`src/rtl/nios_system_sysid_timer.sv`:
```
// Per-read timeout counter: cleared by load, counts while enabled and holds at
// LIMIT so the terminal count stays asserted until the next load.
module nios_system_sysid_timer #(
    parameter logic [15:0] LIMIT = 16'd255
) (
    input  logic clock,
    input  logic reset,
    input  logic load,
    input  logic en,
    output logic tc
);

    logic [15:0] count;

    always_ff @(posedge clock) begin
        if (reset || load) begin
            count <= 16'd0;
        end else if (en && !tc) begin
            count <= count + 16'd1;
        end
    end

    assign tc = (count == LIMIT);

endmodule

```
`config.mk`:
```
export PLATFORM = asap7
export DESIGN_NAME = nios_system_sysid_timer
export DESIGN_NICKNAME = d
export VERILOG_FILES = /design/src/rtl/nios_system_sysid_timer.sv
export SDC_FILE = /design/constraint.sdc
export NUM_CORES = 1
export LEC_CHECK = 0
export BUFFER_PORTS_ARGS = -buffer_cell BUFx4_ASAP7_75t_R
export CORE_MARGIN = 3
export CORE_UTILIZATION = 40
export CORNER = BC
export CTS_CLUSTER_SIZE = 14
export DETAILED_ROUTE_END_ITERATION = 6
export PLACE_DENSITY = 0.63
export SYNTH_ARGS = -nofsm -noshare
export SYNTH_HDL_FRONTEND = slang
export SYNTH_SLANG_ARGS = --single-unit
```
`constraint.sdc`:
```
# times in ps, capacitances in fF
create_clock -name clock -period 385 [get_ports clock]
set_input_delay 57.75 -clock clock [delete_from_list [all_inputs] [get_ports clock]]
set_output_delay 57.75 -clock clock [all_outputs]
set_load 2 [all_outputs]
```
**Yosys cells after proc, flatten, opt, wreduce, memory -nomap -nowiden**

Cells that the tools add are included.

- Register bits: 16
- Input bits: 4
- Output and inout port bits: 1
- Word-level logic and storage cells: 6

- Add/sub/neg operators: 1
- Eq/ne operators: 1
- Reductions and logical operators: 3

Operator list:

| cell | count |
|---|---|
| $add A16 B1 Y16 const B | 1 |
| $eq A16 B8 Y1 const B | 1 |
| $logic_and A1 B1 Y1 | 1 |
| $logic_not A1 Y1 | 1 |
| $logic_or A1 B1 Y1 | 1 |

**Logic depth before layout (Yosys ltp)**

Gate-level depths: netlist of the first run.

- Depth after elaboration: 3
- Mapped depth: 5
- Gate-level depth less buffers: 4

**Worst setup path after synthesis of the first run**

Ideal clock, no wire load.

- Kind: flip-flop to output port
- Start point: register count[12]
- End point: output tc
- Data arrival time: 133.7 ps
- Path slack: 193.5 ps
- Cell stages (with the launch flop): 5
- Path buffers: 1
- Cell sequence: DFFHQNx1 BUFx3 AND4x1 AND4x2 AND2x4

- Longest elaborated chain between the ends: 1

Ends and longest elaborated chain:

| element | RTL line | RTL |
|---|---|---|
| from (decl) | 13 | `logic [15:0] count;` |
| from (signal assigned) | 19 | `count <= count + 16'd1;` |
| $eq A16 B8 Y1 | 23 | `assign tc = (count == LIMIT);` |
| to (decl) | 10 | `output logic tc` |

Every way passes these cells.

**Worst setup path after layout of the first run**

Same ends and word-level chain as after synthesis.

==> summary.txt, run 1 <==
Setup path
  – Type of origin of the critical path: flip-flop
  – Worst r2r src: count[4]$_SDFFE_PP0P_
  – CP max FO: 7
  – Worst reg-to-reg setup slack: roughly 200 ps
  – Critical Path Start: count[12]$_SDFFE_PP0P_
  – Worst EP arrival: just over 200 ps
  – CP required: between 300 and 400 ps
  – CP endpoint kind: output port
  – Reg-to-Reg End: count[9]$_SDFFE_PP0P_
  – Critical path class: flip-flop to output port
  – Setup crit end: tc
  – R2R cell count: 4

Clock network
  – Inserted Clock Buffers: 3
  – Worst-path clk slew: 22 ps
  – Max clock buf depth: 2
  – Root Buffer: BUFx2
  – Setup bufs post-CTS: 0
  – CTS Sinks: 16
  – Hold buffer count at cts: 0
  – H-Tree Depth: 1
  – CTS tree: built
  – Clk Latency, worst-skew pair: 33 ps
  – Post-cts sizing count: 0

Timing
  – Tmin final: about 260 ps
  – Final period utilization: 0.678
  – Slew margin rel.: 0.814
  – Actual slew at the worst max-slew pin: between 50 and 60 ps
  – Max frequency: around 3800 MHz
  – Final Hold Viols: 0
  – Unrepaired setup endpoints after global routing: false
  – Clk_skew: 1.98 ps
  – Setup TNS: 0 ps
  – Slew Limit Fails: 0
  – Final setup viols: 0

Power
  – Seq pwr share: 0.596
  – P_sw: 24.0 uW
  – Maximum vdd drop: 2.85 mV
  – Pwr Total: ~110 uW
  – Clock power frac: 0.363
  – Sw Share: 0.228
  – Leakage: a little under 0.008 uW
  – Int Pwr: around 81 uW
  – PD cells: approximately 7500 nW/um^2
  – Combinational share of power: 0.041

Cells and area
  – # diodes: 0
  – Reg with most FFs: count
  – Share of cells above drive strength 1: 0.313
  – Layout area overhead: 11.2%
  – Final nets: between 100 and 150
  – Final Cell Area: between 10 and 15 sq um
  – Number of flip-flops in the largest register: 16
  – Largest regs: count: 16 flops

Place
  – Final HPWL DP: 154 microns
  – Placement Cell Area: 13.6 sq um
  – IO buf count: 4
  – Routability cong.: around 0.45

Floorplanning
  – Cell row count: 19
  – I/O pin cnt: 5
  – Die area: 135 sq um
  – Die W: between 10 and 15 microns
  – Core box area: 28.5 sq um
  – Initial Util: 0.439
  – Die Height: around 12 microns

Logic synthesis
  – Register area share after synthesis: 0.372
  – Seq cells post-synth: 16
  – Synth Instances: 92
  – Cell variety after synth: 29
  – Syn avg cell area: roughly 0.14 sq um
  – Synthesized area: 12.5 sq um
  – Ys Warns: 1
  – Syn Nets: 96

GRT
  – Vias in the first global route: approximately 770
  – GRT Total Usage: 0.0184
  – First-pass GRT wire length: between 300 and 400 microns
  – GRT overflow: 0
  – Largest net degree at the start of global routing: 14

Routing
  – Drt via density: about 6.0
  – DR pass1 iterations: 3
  – M3 wire len: 93 microns
  – Routed wl M4: roughly 15 microns
  – Via Count: roughly 800
  – Detailed Route WL: approximately 200 microns
  – Wire length per cell: between 1 and 1.5 microns
  – Antenna viol nets, final: 0
  – Drt drc: 0
  – Wire length on M2: between 70 and 80 microns
  – Detailed Route Iter0 Violations: 3

Run status
  – Outcome: finished, final reports clean

Flow run
  – Max-cap violations: 0

Min path
  – Type of the most critical hold path: input port to flip-flop
-- metal layers --
layer,up-vias,global-route usage,part of all wire
M4,6,0.00877,0.075
M5,0,0.00943,0.060
M3,30,0.0333,0.47
M7,-,0,0
M2,429,0.0388,0.39
M1,342,-,-
M6,0,0,0
-- kinds of logic (layout without fill, tap and decap cells) --
| logic type | Yosys count | after routing | synth area share |
|---|---|---|---|
| flops | 16 | 16 | 0.372 |
| xor+xnor | 1 | 1 | 0.0128 |
| compound gates | 22 | 22 | 0.222 |
| simple gates | 42 | 42 | 0.331 |
| buf+inv | 11 | 15 | 0.0616 |
-- through the flow --
stage	cells	setup slack (ps)	utilization	hold WS, ps
after floorplan	92	194	-	40.4
after global placement	130	165	0.477	42.0
after detailed placement	130	163	0.477	41.8
after CTS	134	124	0.489	41.6
after global routing	134	119	0.489	41.5
final	134	124	0.489	42.0
-- worst min path at each step --
stage,cells past startpoint,startpoint,end
after CTS,2,en,count[7]$_SDFFE_PP0P_
final,2,en,count[7]$_SDFFE_PP0P_
after detailed placement,1,count[7]$_SDFFE_PP0P_,count[7]$_SDFFE_PP0P_
after floorplan,1,count[7]$_SDFFE_PP0P_,count[7]$_SDFFE_PP0P_
after global placement,1,count[7]$_SDFFE_PP0P_,count[7]$_SDFFE_PP0P_
after global routing,2,en,count[7]$_SDFFE_PP0P_
-- worst max-delay path: stages, from the launching register on --
cell	delay (ps)
DFFHQNx1	60
AND4x1	34
AND4x2	36
AND2x4	20
BUFx4	19
-- power groups by stage --
stage,combinational (uW),sequential [uW],clock (uW)
2_1_floorplan,2.63,65.2,0
3_3_place_gp,4.35,65.2,0
5_1_grt,4.47,62.7,40.7
3_5_place_dp,4.33,65.2,0
4_1_cts,4.34,62.7,38.6
6_report,4.31,62.7,38.1
-- layout by cell type (no fill, tap or decap), drive strengths merged, types with 2 or more instances in the layout --
cell type  count
AO21           2
INV            7
DFFHQN        16
OA211          6
NAND2          4
NOR3           3
OR2            4
OR4            6
OR3            8
NOR2           5
OA21           3
AND3           5
AND2           3
AOI211         2
AND4           3
BUF            8
OAI21          6
-- final cells by class --
type / count / area, sq um
Multi-Input combinational cell: 65 / 7.10
Tap cell: 38 / 1.11
Fill cell: 145 / 14.6
Timing Repair Buffer: 4 / 0.408
Sequential cell: 16 / 4.67
Clock buffer: 4 / 0.335
Inverter: 7 / 0.321
-- Yosys cell counts --
cell type  count  share of area
DFFHQNx1      16           0.37
OR3x1          7          0.049
INVx1          6          0.021
OA211x2        6          0.056
OAI21x1        6          0.056
OR4x1          6          0.049
NOR2x1         5          0.035
AND3x1         4          0.028
NAND2x1        4          0.028
OR2x2          4          0.028
NOR3x1         3          0.038
OA21x2         3          0.024
AND2x2         2          0.014
AND4x1         2          0.016
AO21x1         2          0.014
AOI211x1       2          0.028
BUFx6f         2          0.023
AND2x4         1          0.012
AND3x2         1         0.0081
AND4x2         1         0.0093
AO31x2         1          0.019
AOI21x1        1         0.0093
AOI221x1       1          0.016
BUFx2          1         0.0058
BUFx3          1         0.0070
INVx2          1         0.0047
OR3x2          1         0.0081
OR5x1          1         0.0093
XOR2x2         1          0.013
No activity file was read; power rests on OpenSTA's default activity.
==> run 2, diff against run 1 <==
--- a/config.mk
+++ b/config.mk
@@ -11,7 +11,7 @@
 export CORNER = BC
 export CTS_CLUSTER_SIZE = 14
 export DETAILED_ROUTE_END_ITERATION = 6
-export PLACE_DENSITY = 0.63
+export PLACE_DENSITY = 0.65
 export SYNTH_ARGS = -nofsm -noshare
 export SYNTH_HDL_FRONTEND = slang
 export SYNTH_SLANG_ARGS = --single-unit
==> constraint.sdc (replaced) <==
# times in ps, capacitances in fF
create_clock -name clock -period 230 [get_ports clock]
set_input_delay 34.5 -clock clock [delete_from_list [all_inputs] [get_ports clock]]
set_output_delay 34.5 -clock clock [all_outputs]
set_load 2 [all_outputs]
==> run 2 against run 1 <==
  * Combinational power up 67%
  * Global-route usage up 0.081 points
  * First-iteration DRC count rose to 7.3 times the previous value
  * Clock power up 29%
==> summary.txt, run 2 (synthesis gave the netlist of run 1 again) <==
Clock network
  – Max clock buf depth: 2 (unchanged)
  – Inserted Clock Buffers: 3 (unchanged)
  – H-Tree Depth: 1 (unchanged)
  – CTS Sinks: 16 (unchanged)
  – CTS tree: built
  – Clk Latency, worst-skew pair: 32 ps (about the same)
  – Worst-path clk slew: 20 ps (-2 ps)
  – Hold buffer count at cts: 0 (unchanged)
  – Root Buffer: BUFx2
  – Setup bufs post-CTS: 0 (unchanged)

Run status
  – Outcome: finished, final reports clean

Floorplanning
  – I/O pin cnt: 5 (unchanged)
  – Core box area: 28.5 sq um (unchanged)
  – Cell row count: 19 (unchanged)
  – Die area: 135 sq um (unchanged)
  – Die W: 11.6 microns (unchanged)
  – Die Height: 11.6 microns (unchanged)
  – Initial Util: 0.439 (unchanged)

Cells and area
  – Final cell utilization of the core: 0.489 (unchanged)
  – Share of cells above drive strength 1: 0.333 (+0.0208)
  – Fillcell total: 144 (-0.69%)
  – Final nets: 102 (+0.99%)
  – Reg with most FFs: count
  – Most frequent cells in the layout: DFFHQNx1 (14), OR3x1 (7)
  – Largest regs: count: 16 flops
  – Number of flip-flops in the largest register: 16 (unchanged)
  – # diodes: 0 (unchanged)
  – Layout Cells excl Fill: 134 (unchanged)
  – Layout area overhead: 11.2% (unchanged)
  – Most common cell after layout, fill and taps aside: DFFHQNx1

Timing
  – Setup TNS: 0 ps (unchanged)
  – Final setup viols: 0 (unchanged)
  – Final setup margin: 8.23 ps (-116 ps)
  – Hold_ws: 19.6 ps (-22.4 ps)
  – Actual slew at the worst max-slew pin: 61.1 ps (+1.48 ps)
  – Tmin final: roughly 220 ps
  – Unrepaired setup endpoints after global routing: false
  – Slew margin rel.: 0.809 (-0.00461)
  – Slew Limit Fails: 0 (unchanged)
  – Final period utilization: 0.964
  – Max frequency: around 4500 MHz
  – Final Hold Viols: 0 (unchanged)
  – Clk_skew: 2.51 ps (+0.533 ps)

GRT
  – GRT overflow: 0 (unchanged)
  – GRT Total Usage: 0.0192 (+0.000807)
  – Largest net degree at the start of global routing: 14 (unchanged)
  – Vias in the first global route: 784 (+2.5%)
  – First-pass GRT wire length: 351 microns (+6.4%)

Power
  – Sw Share: 0.221 (-0.00733)
  – PD cells: 11600 nW/um^2 (+53%)
  – Int Pwr: 126 uW (+55%)
  – Combinational share of power: 0.045 (+0.004)
  – Leakage: 0.00806 uW (+2.0%)
  – Maximum vdd drop: 5.74 mV (+100%)
  – Seq pwr share: 0.651 (+0.055)
  – P_sw: 35.7 uW (+48%)
  – Clock power frac: 0.304 (-0.059)

Routing
  – Via Count: 853 (+5.7%)
  – Drt drc: 0 (unchanged)
  – Drt via density: 6.37 (+5.7%)
  – Wire length per cell: 1.50 microns (+0.50%)
  – Antenna viol nets, final: 0 (unchanged)
  – Detailed Route Iter0 Violations: 22 (+19)
  – Detailed Route WL: 201 microns (+0.50%)
  – DR pass1 iterations: 2 (-1)

Setup path
  – Critical path class: flip-flop to output port
  – Setup crit end: tc
  – Worst reg-to-reg setup slack: 40 ps (-157 ps)
  – CP endpoint kind: output port
  – CP required: 196 ps (-132 ps)
  – R2R cell count: 4 (unchanged)
  – Critical Path Start: count[8]$_SDFFE_PP0P_
  – Type of origin of the critical path: flip-flop
  – Reg-to-Reg End: count[9]$_SDFFE_PP0P_
  – CP max FO: 6 (-1)
  – Worst EP arrival: 187 ps (-16 ps)
  – Worst r2r src: count[4]$_SDFFE_PP0P_

Place
  – IO buf count: 4 (unchanged)
  – Final HPWL DP: 155 microns (+0.65%)
  – Placed cells: 131 (+0.77%)
  – Routability cong.: 0.454 (+1.5%)
  – Placement Setup Slack: 38.3 ps (-125 ps)

Min path
  – Min-delay src: en
  – Type of the most critical hold path: input port to flip-flop

Flow run
  – Max-cap violations: 0 (unchanged)
## run 2: timing repair
item	CTS	global route
endpoints found under the setup margin	0	1
endpoints found under the hold margin	0	0
gates resized for setup	0	2
## run 2: how the worst min path moves through the flow
stage          slack [ps]  depth (start not counted)                     to
2_1_floorplan          36                          1  count[7]$_SDFFE_PP0P_
3_3_place_gp           42                          1  count[7]$_SDFFE_PP0P_
3_5_place_dp           43                          1  count[7]$_SDFFE_PP0P_
4_1_cts                19                          2  count[7]$_SDFFE_PP0P_
5_1_grt                19                          2  count[7]$_SDFFE_PP0P_
6_report               20                          2  count[7]$_SDFFE_PP0P_
## run 2: power groups by stage
stage / clock network, uW / logic, uW / registers (uW)
finish: 49.0 / 7.21 / 105
global route: 52.8 / 7.60 / 105
CTS: 49.9 / 7.29 / 105
detailed placement: 0 / 7.28 / 109
global placement: 0 / 7.27 / 109
floorplan: 0 / 4.40 / 109
## run 2: layout make-up
type | count | area, sq um | area share
multi-input combinational | 65 | 7.10 | 0.509
inverter | 7 | 0.321 | 0.0230
timing repair buffer | 5 | 0.496 | 0.0356
clock buffer | 3 | 0.219 | 0.0157
sequential | 16 | 4.69 | 0.337
tap | 38 | 1.11 | 0.0795
## run 2: critical path, cell delays in order (launching register included)
cell,delay [ps]
DFFHQNx2,50
AND4x1,30
AND4x2,35
AND2x4,20
BUFx4,19
## run 2: metrics by stage
step / cell area [sq um] / total power, uW
floorplan: 12.5 / 114
global placement: 13.7 / 116
detailed placement: 13.7 / 116
CTS: 13.9 / 162
global route: 13.9 / 165
finish: 13.9 / 161
## run 2: per-layer routing
layer / up-vias / wire (microns) / global-route usage
M2: 455 / 83 / 0.0454
M5: 0 / 8 / 0.00649
M7: - / 0 / 0
M4: 10 / 14 / 0.00906
M6: 0 / 0 / 0
M1: 343 / - / -
M3: 45 / 95 / 0.0331
==> run 3, diff against run 2 <==
--- a/config.mk
+++ b/config.mk
@@ -7,11 +7,11 @@
 export LEC_CHECK = 0
 export BUFFER_PORTS_ARGS = -buffer_cell BUFx4_ASAP7_75t_R
 export CORE_MARGIN = 3
-export CORE_UTILIZATION = 40
+export CORE_UTILIZATION = 50
 export CORNER = BC
 export CTS_CLUSTER_SIZE = 14
 export DETAILED_ROUTE_END_ITERATION = 6
-export PLACE_DENSITY = 0.65
+export PLACE_DENSITY = 0.77
 export SYNTH_ARGS = -nofsm -noshare
 export SYNTH_HDL_FRONTEND = slang
 export SYNTH_SLANG_ARGS = --single-unit
==> run 3 against run 2 <==
  * Worst hold slack lost 0.47 ps
  * Fmax is 1.1% lower
  * Die area shrank 9.9%
  * Power increased by 9.0%
  * Via count up 0.82%
  * Critical endpoint unchanged
==> summary.txt, run 3 (synthesis gave the netlist of run 1 again) <==
Run status
  – Outcome: finished, final reports clean

Place
  – Final HPWL DP: 155 microns (unchanged)
  – Placed cells: 127 (-3.1%)
  – Routability cong.: 0.491 (+8.2%)
  – IO buf count: 4 (unchanged)

Floorplanning
  – I/O pin cnt: 5 (unchanged)
  – Die Height: 11.0 microns (-5.1%)
  – Core box area: 22.8 sq um (-20%)
  – Cell row count: 17 (-2)
  – Die W: 11.0 microns (-5.1%)
  – Initial Util: 0.550 (+0.110)
  – Die area: 121 sq um (-9.9%)

Cells and area
  – Most common cell after layout, fill and taps aside: DFFHQNx1
  – Most frequent cells in the layout: DFFHQNx1 (15), OR3x1 (7)
  – Share of cells above drive strength 1: 0.337 (+0.00340)
  – Number of flip-flops in the largest register: 16 (unchanged)
  – Largest regs: count: 16 flops
  – Area of the multi-input gates: 7.10 sq um (unchanged)
  – Final nets: 103 (+0.98%)
  – Reg with most FFs: count
  – # diodes: 0 (unchanged)
  – Reg area: 4.68 sq um (-0.31%)
  – Layout area overhead: 11.7%
  – Layout Cells excl Fill: 132 (-1.5%)
  – Fillcell total: 122 (-15%)
  – Final cell utilization of the core: 0.614 (+0.126)

Power
  – PD cells: 12500 nW/um^2 (+8.4%)
  – Maximum vdd drop: 4.72 mV (-18%)
  – Leakage: 0.00826 uW (+2.5%)

Timing
  – Hold_ws: 19.1 ps (-0.467 ps)
  – Slew Limit Fails: 0 (unchanged)
  – Max frequency: 4460 MHz (-1.1%)
  – Final setup viols: 0 (unchanged)
  – Unrepaired setup endpoints after global routing: false
  – Tmin final: 224 ps (+2.41 ps)
  – Final period utilization: 0.975 (+0.0105)
  – Setup TNS: 0 ps (unchanged)
  – Slew margin rel.: 0.812 (+0.00317)
  – Clk_skew: 2.20 ps (-0.307 ps)
  – Actual slew at the worst max-slew pin: 60.1 ps (-1.01 ps)
  – Final Hold Viols: 0 (unchanged)

Setup path
  – Slowest cell delay on critical path: 50 ps (about the same)
  – Critical path class: flip-flop to output port
  – CP required: 196 ps (about the same)
  – Worst EP arrival: 190 ps (+2 ps)
  – Worst reg-to-reg setup slack: 41 ps (about the same)
  – Reg-to-Reg End: count[9]$_SDFFE_PP0P_
  – Critical Path Start: count[13]$_SDFFE_PP0P_
  – CP max FO: 6 (unchanged)
  – CP endpoint kind: output port
  – Crit path cell chain: AND4x1 > AND4x2 > AND2x4 > BUFx4
  – Worst r2r src: count[4]$_SDFFE_PP0P_
  – Slowest CP cell: DFFHQNx2
  – Type of origin of the critical path: flip-flop
  – R2R cell count: 4 (unchanged)

Clock network
  – Hold buffer count at cts: 0 (unchanged)
  – Max clock buf depth: 2 (unchanged)
  – H-Tree Depth: 1 (unchanged)
  – Worst-path clk slew: 22 ps (+2 ps)
  – Root Buffer: BUFx2
  – CTS Sinks: 16 (unchanged)
  – Inserted Clock Buffers: 3 (unchanged)
  – Clk Latency, worst-skew pair: 33 ps (about the same)
  – CTS tree: built

GRT
  – GRT Total Usage: 0.0210 (+0.00181)
  – First-pass GRT wire length: 341 microns (-2.8%)
  – Vias in the first global route: 794 (+1.3%)
  – GRT overflow: 0 (unchanged)
  – Largest net degree at the start of global routing: 14 (unchanged)

Routing
  – Via Count: 860 (+0.82%)
  – M3 wire len: 95 microns (unchanged)
  – Routed wl M4: 13 microns (-7.1%)
  – DR pass1 iterations: 2 (unchanged)
  – Drt via density: 6.52 (+2.3%)
  – Detailed Route WL: 203 microns (+1.0%)
  – Antenna viol nets, final: 0 (unchanged)
  – Wire length per cell: 1.54 microns (+2.5%)
  – Detailed Route Iter0 Violations: 29 (+32%)
  – Wire length on M2: 79 microns (-4.8%)
  – Drt drc: 0 (unchanged)

Min path
  – WHS Path Cells: 2 (unchanged)
  – Type of the most critical hold path: input port to flip-flop
  – Hold EP: count[7]$_SDFFE_PP0P_
  – Min-delay src: en

Flow run
  – Max-cap violations: 0 (unchanged)
[run 3: layout make-up]
type                    instances  area share
inverters                       7      0.0229
flip-flops and latches         16       0.334
repair buffers                  6      0.0416
multi-input cells              65       0.507
clock buffers                   4      0.0239
well taps                      34      0.0708
[run 3: through the flow]
| stage | total power (uW) | setup slack (ps) | instance area (sq um) |
|---|---|---|---|
| after floorplan | 114 | 50.9 | 12.5 |
| after global placement | 116 | 40.1 | 13.6 |
| after detailed placement | 116 | 39.4 | 13.6 |
| after CTS | 176 | 3.80 | 13.9 |
| after global routing | 180 | 0.757 | 14.0 |
| final | 176 | 5.81 | 14.0 |
[run 3: timing repair]
item / CTS / global route
gates resized for setup: 0 / 1
setup endpoints to repair: 0 / 1
setup buffers: 0 / 1
[run 3: metal layers]
layer / GRT usage / up-vias / part of all wire
M1: - / 346 / -
M2: 0.0435 / 476 / 0.39
M3: 0.0365 / 29 / 0.47
M4: 0.00980 / 9 / 0.064
M5: 0.0135 / 0 / 0.069
M6: 0 / 0 / 0
M7: 0 / - / 0
[run 3: worst max path at each step]
stage,end,slack (ps),cells past startpoint
2_1_floorplan,count[9]$_SDFFE_PP0P_,51,5
3_3_place_gp,count[9]$_SDFFE_PP0P_,40,4
3_5_place_dp,count[9]$_SDFFE_PP0P_,39,4
4_1_cts,tc,4,4
5_1_grt,tc,0.8,4
6_report,tc,6,4
[run 3: where the power goes]
group / internal [uW] / switching [uW]
sequential: 105 / 0.389
clock: 28.1 / 35.4
combinational: 3.07 / 4.15
total: 136 / 40.0
[run 3: critical path: cells and delay by family (launching register included)]
kind	cells	cell delay [ps]
flip-flops	1	50
AND/OR/NAND/NOR	3	85
buffers and inverters	1	19
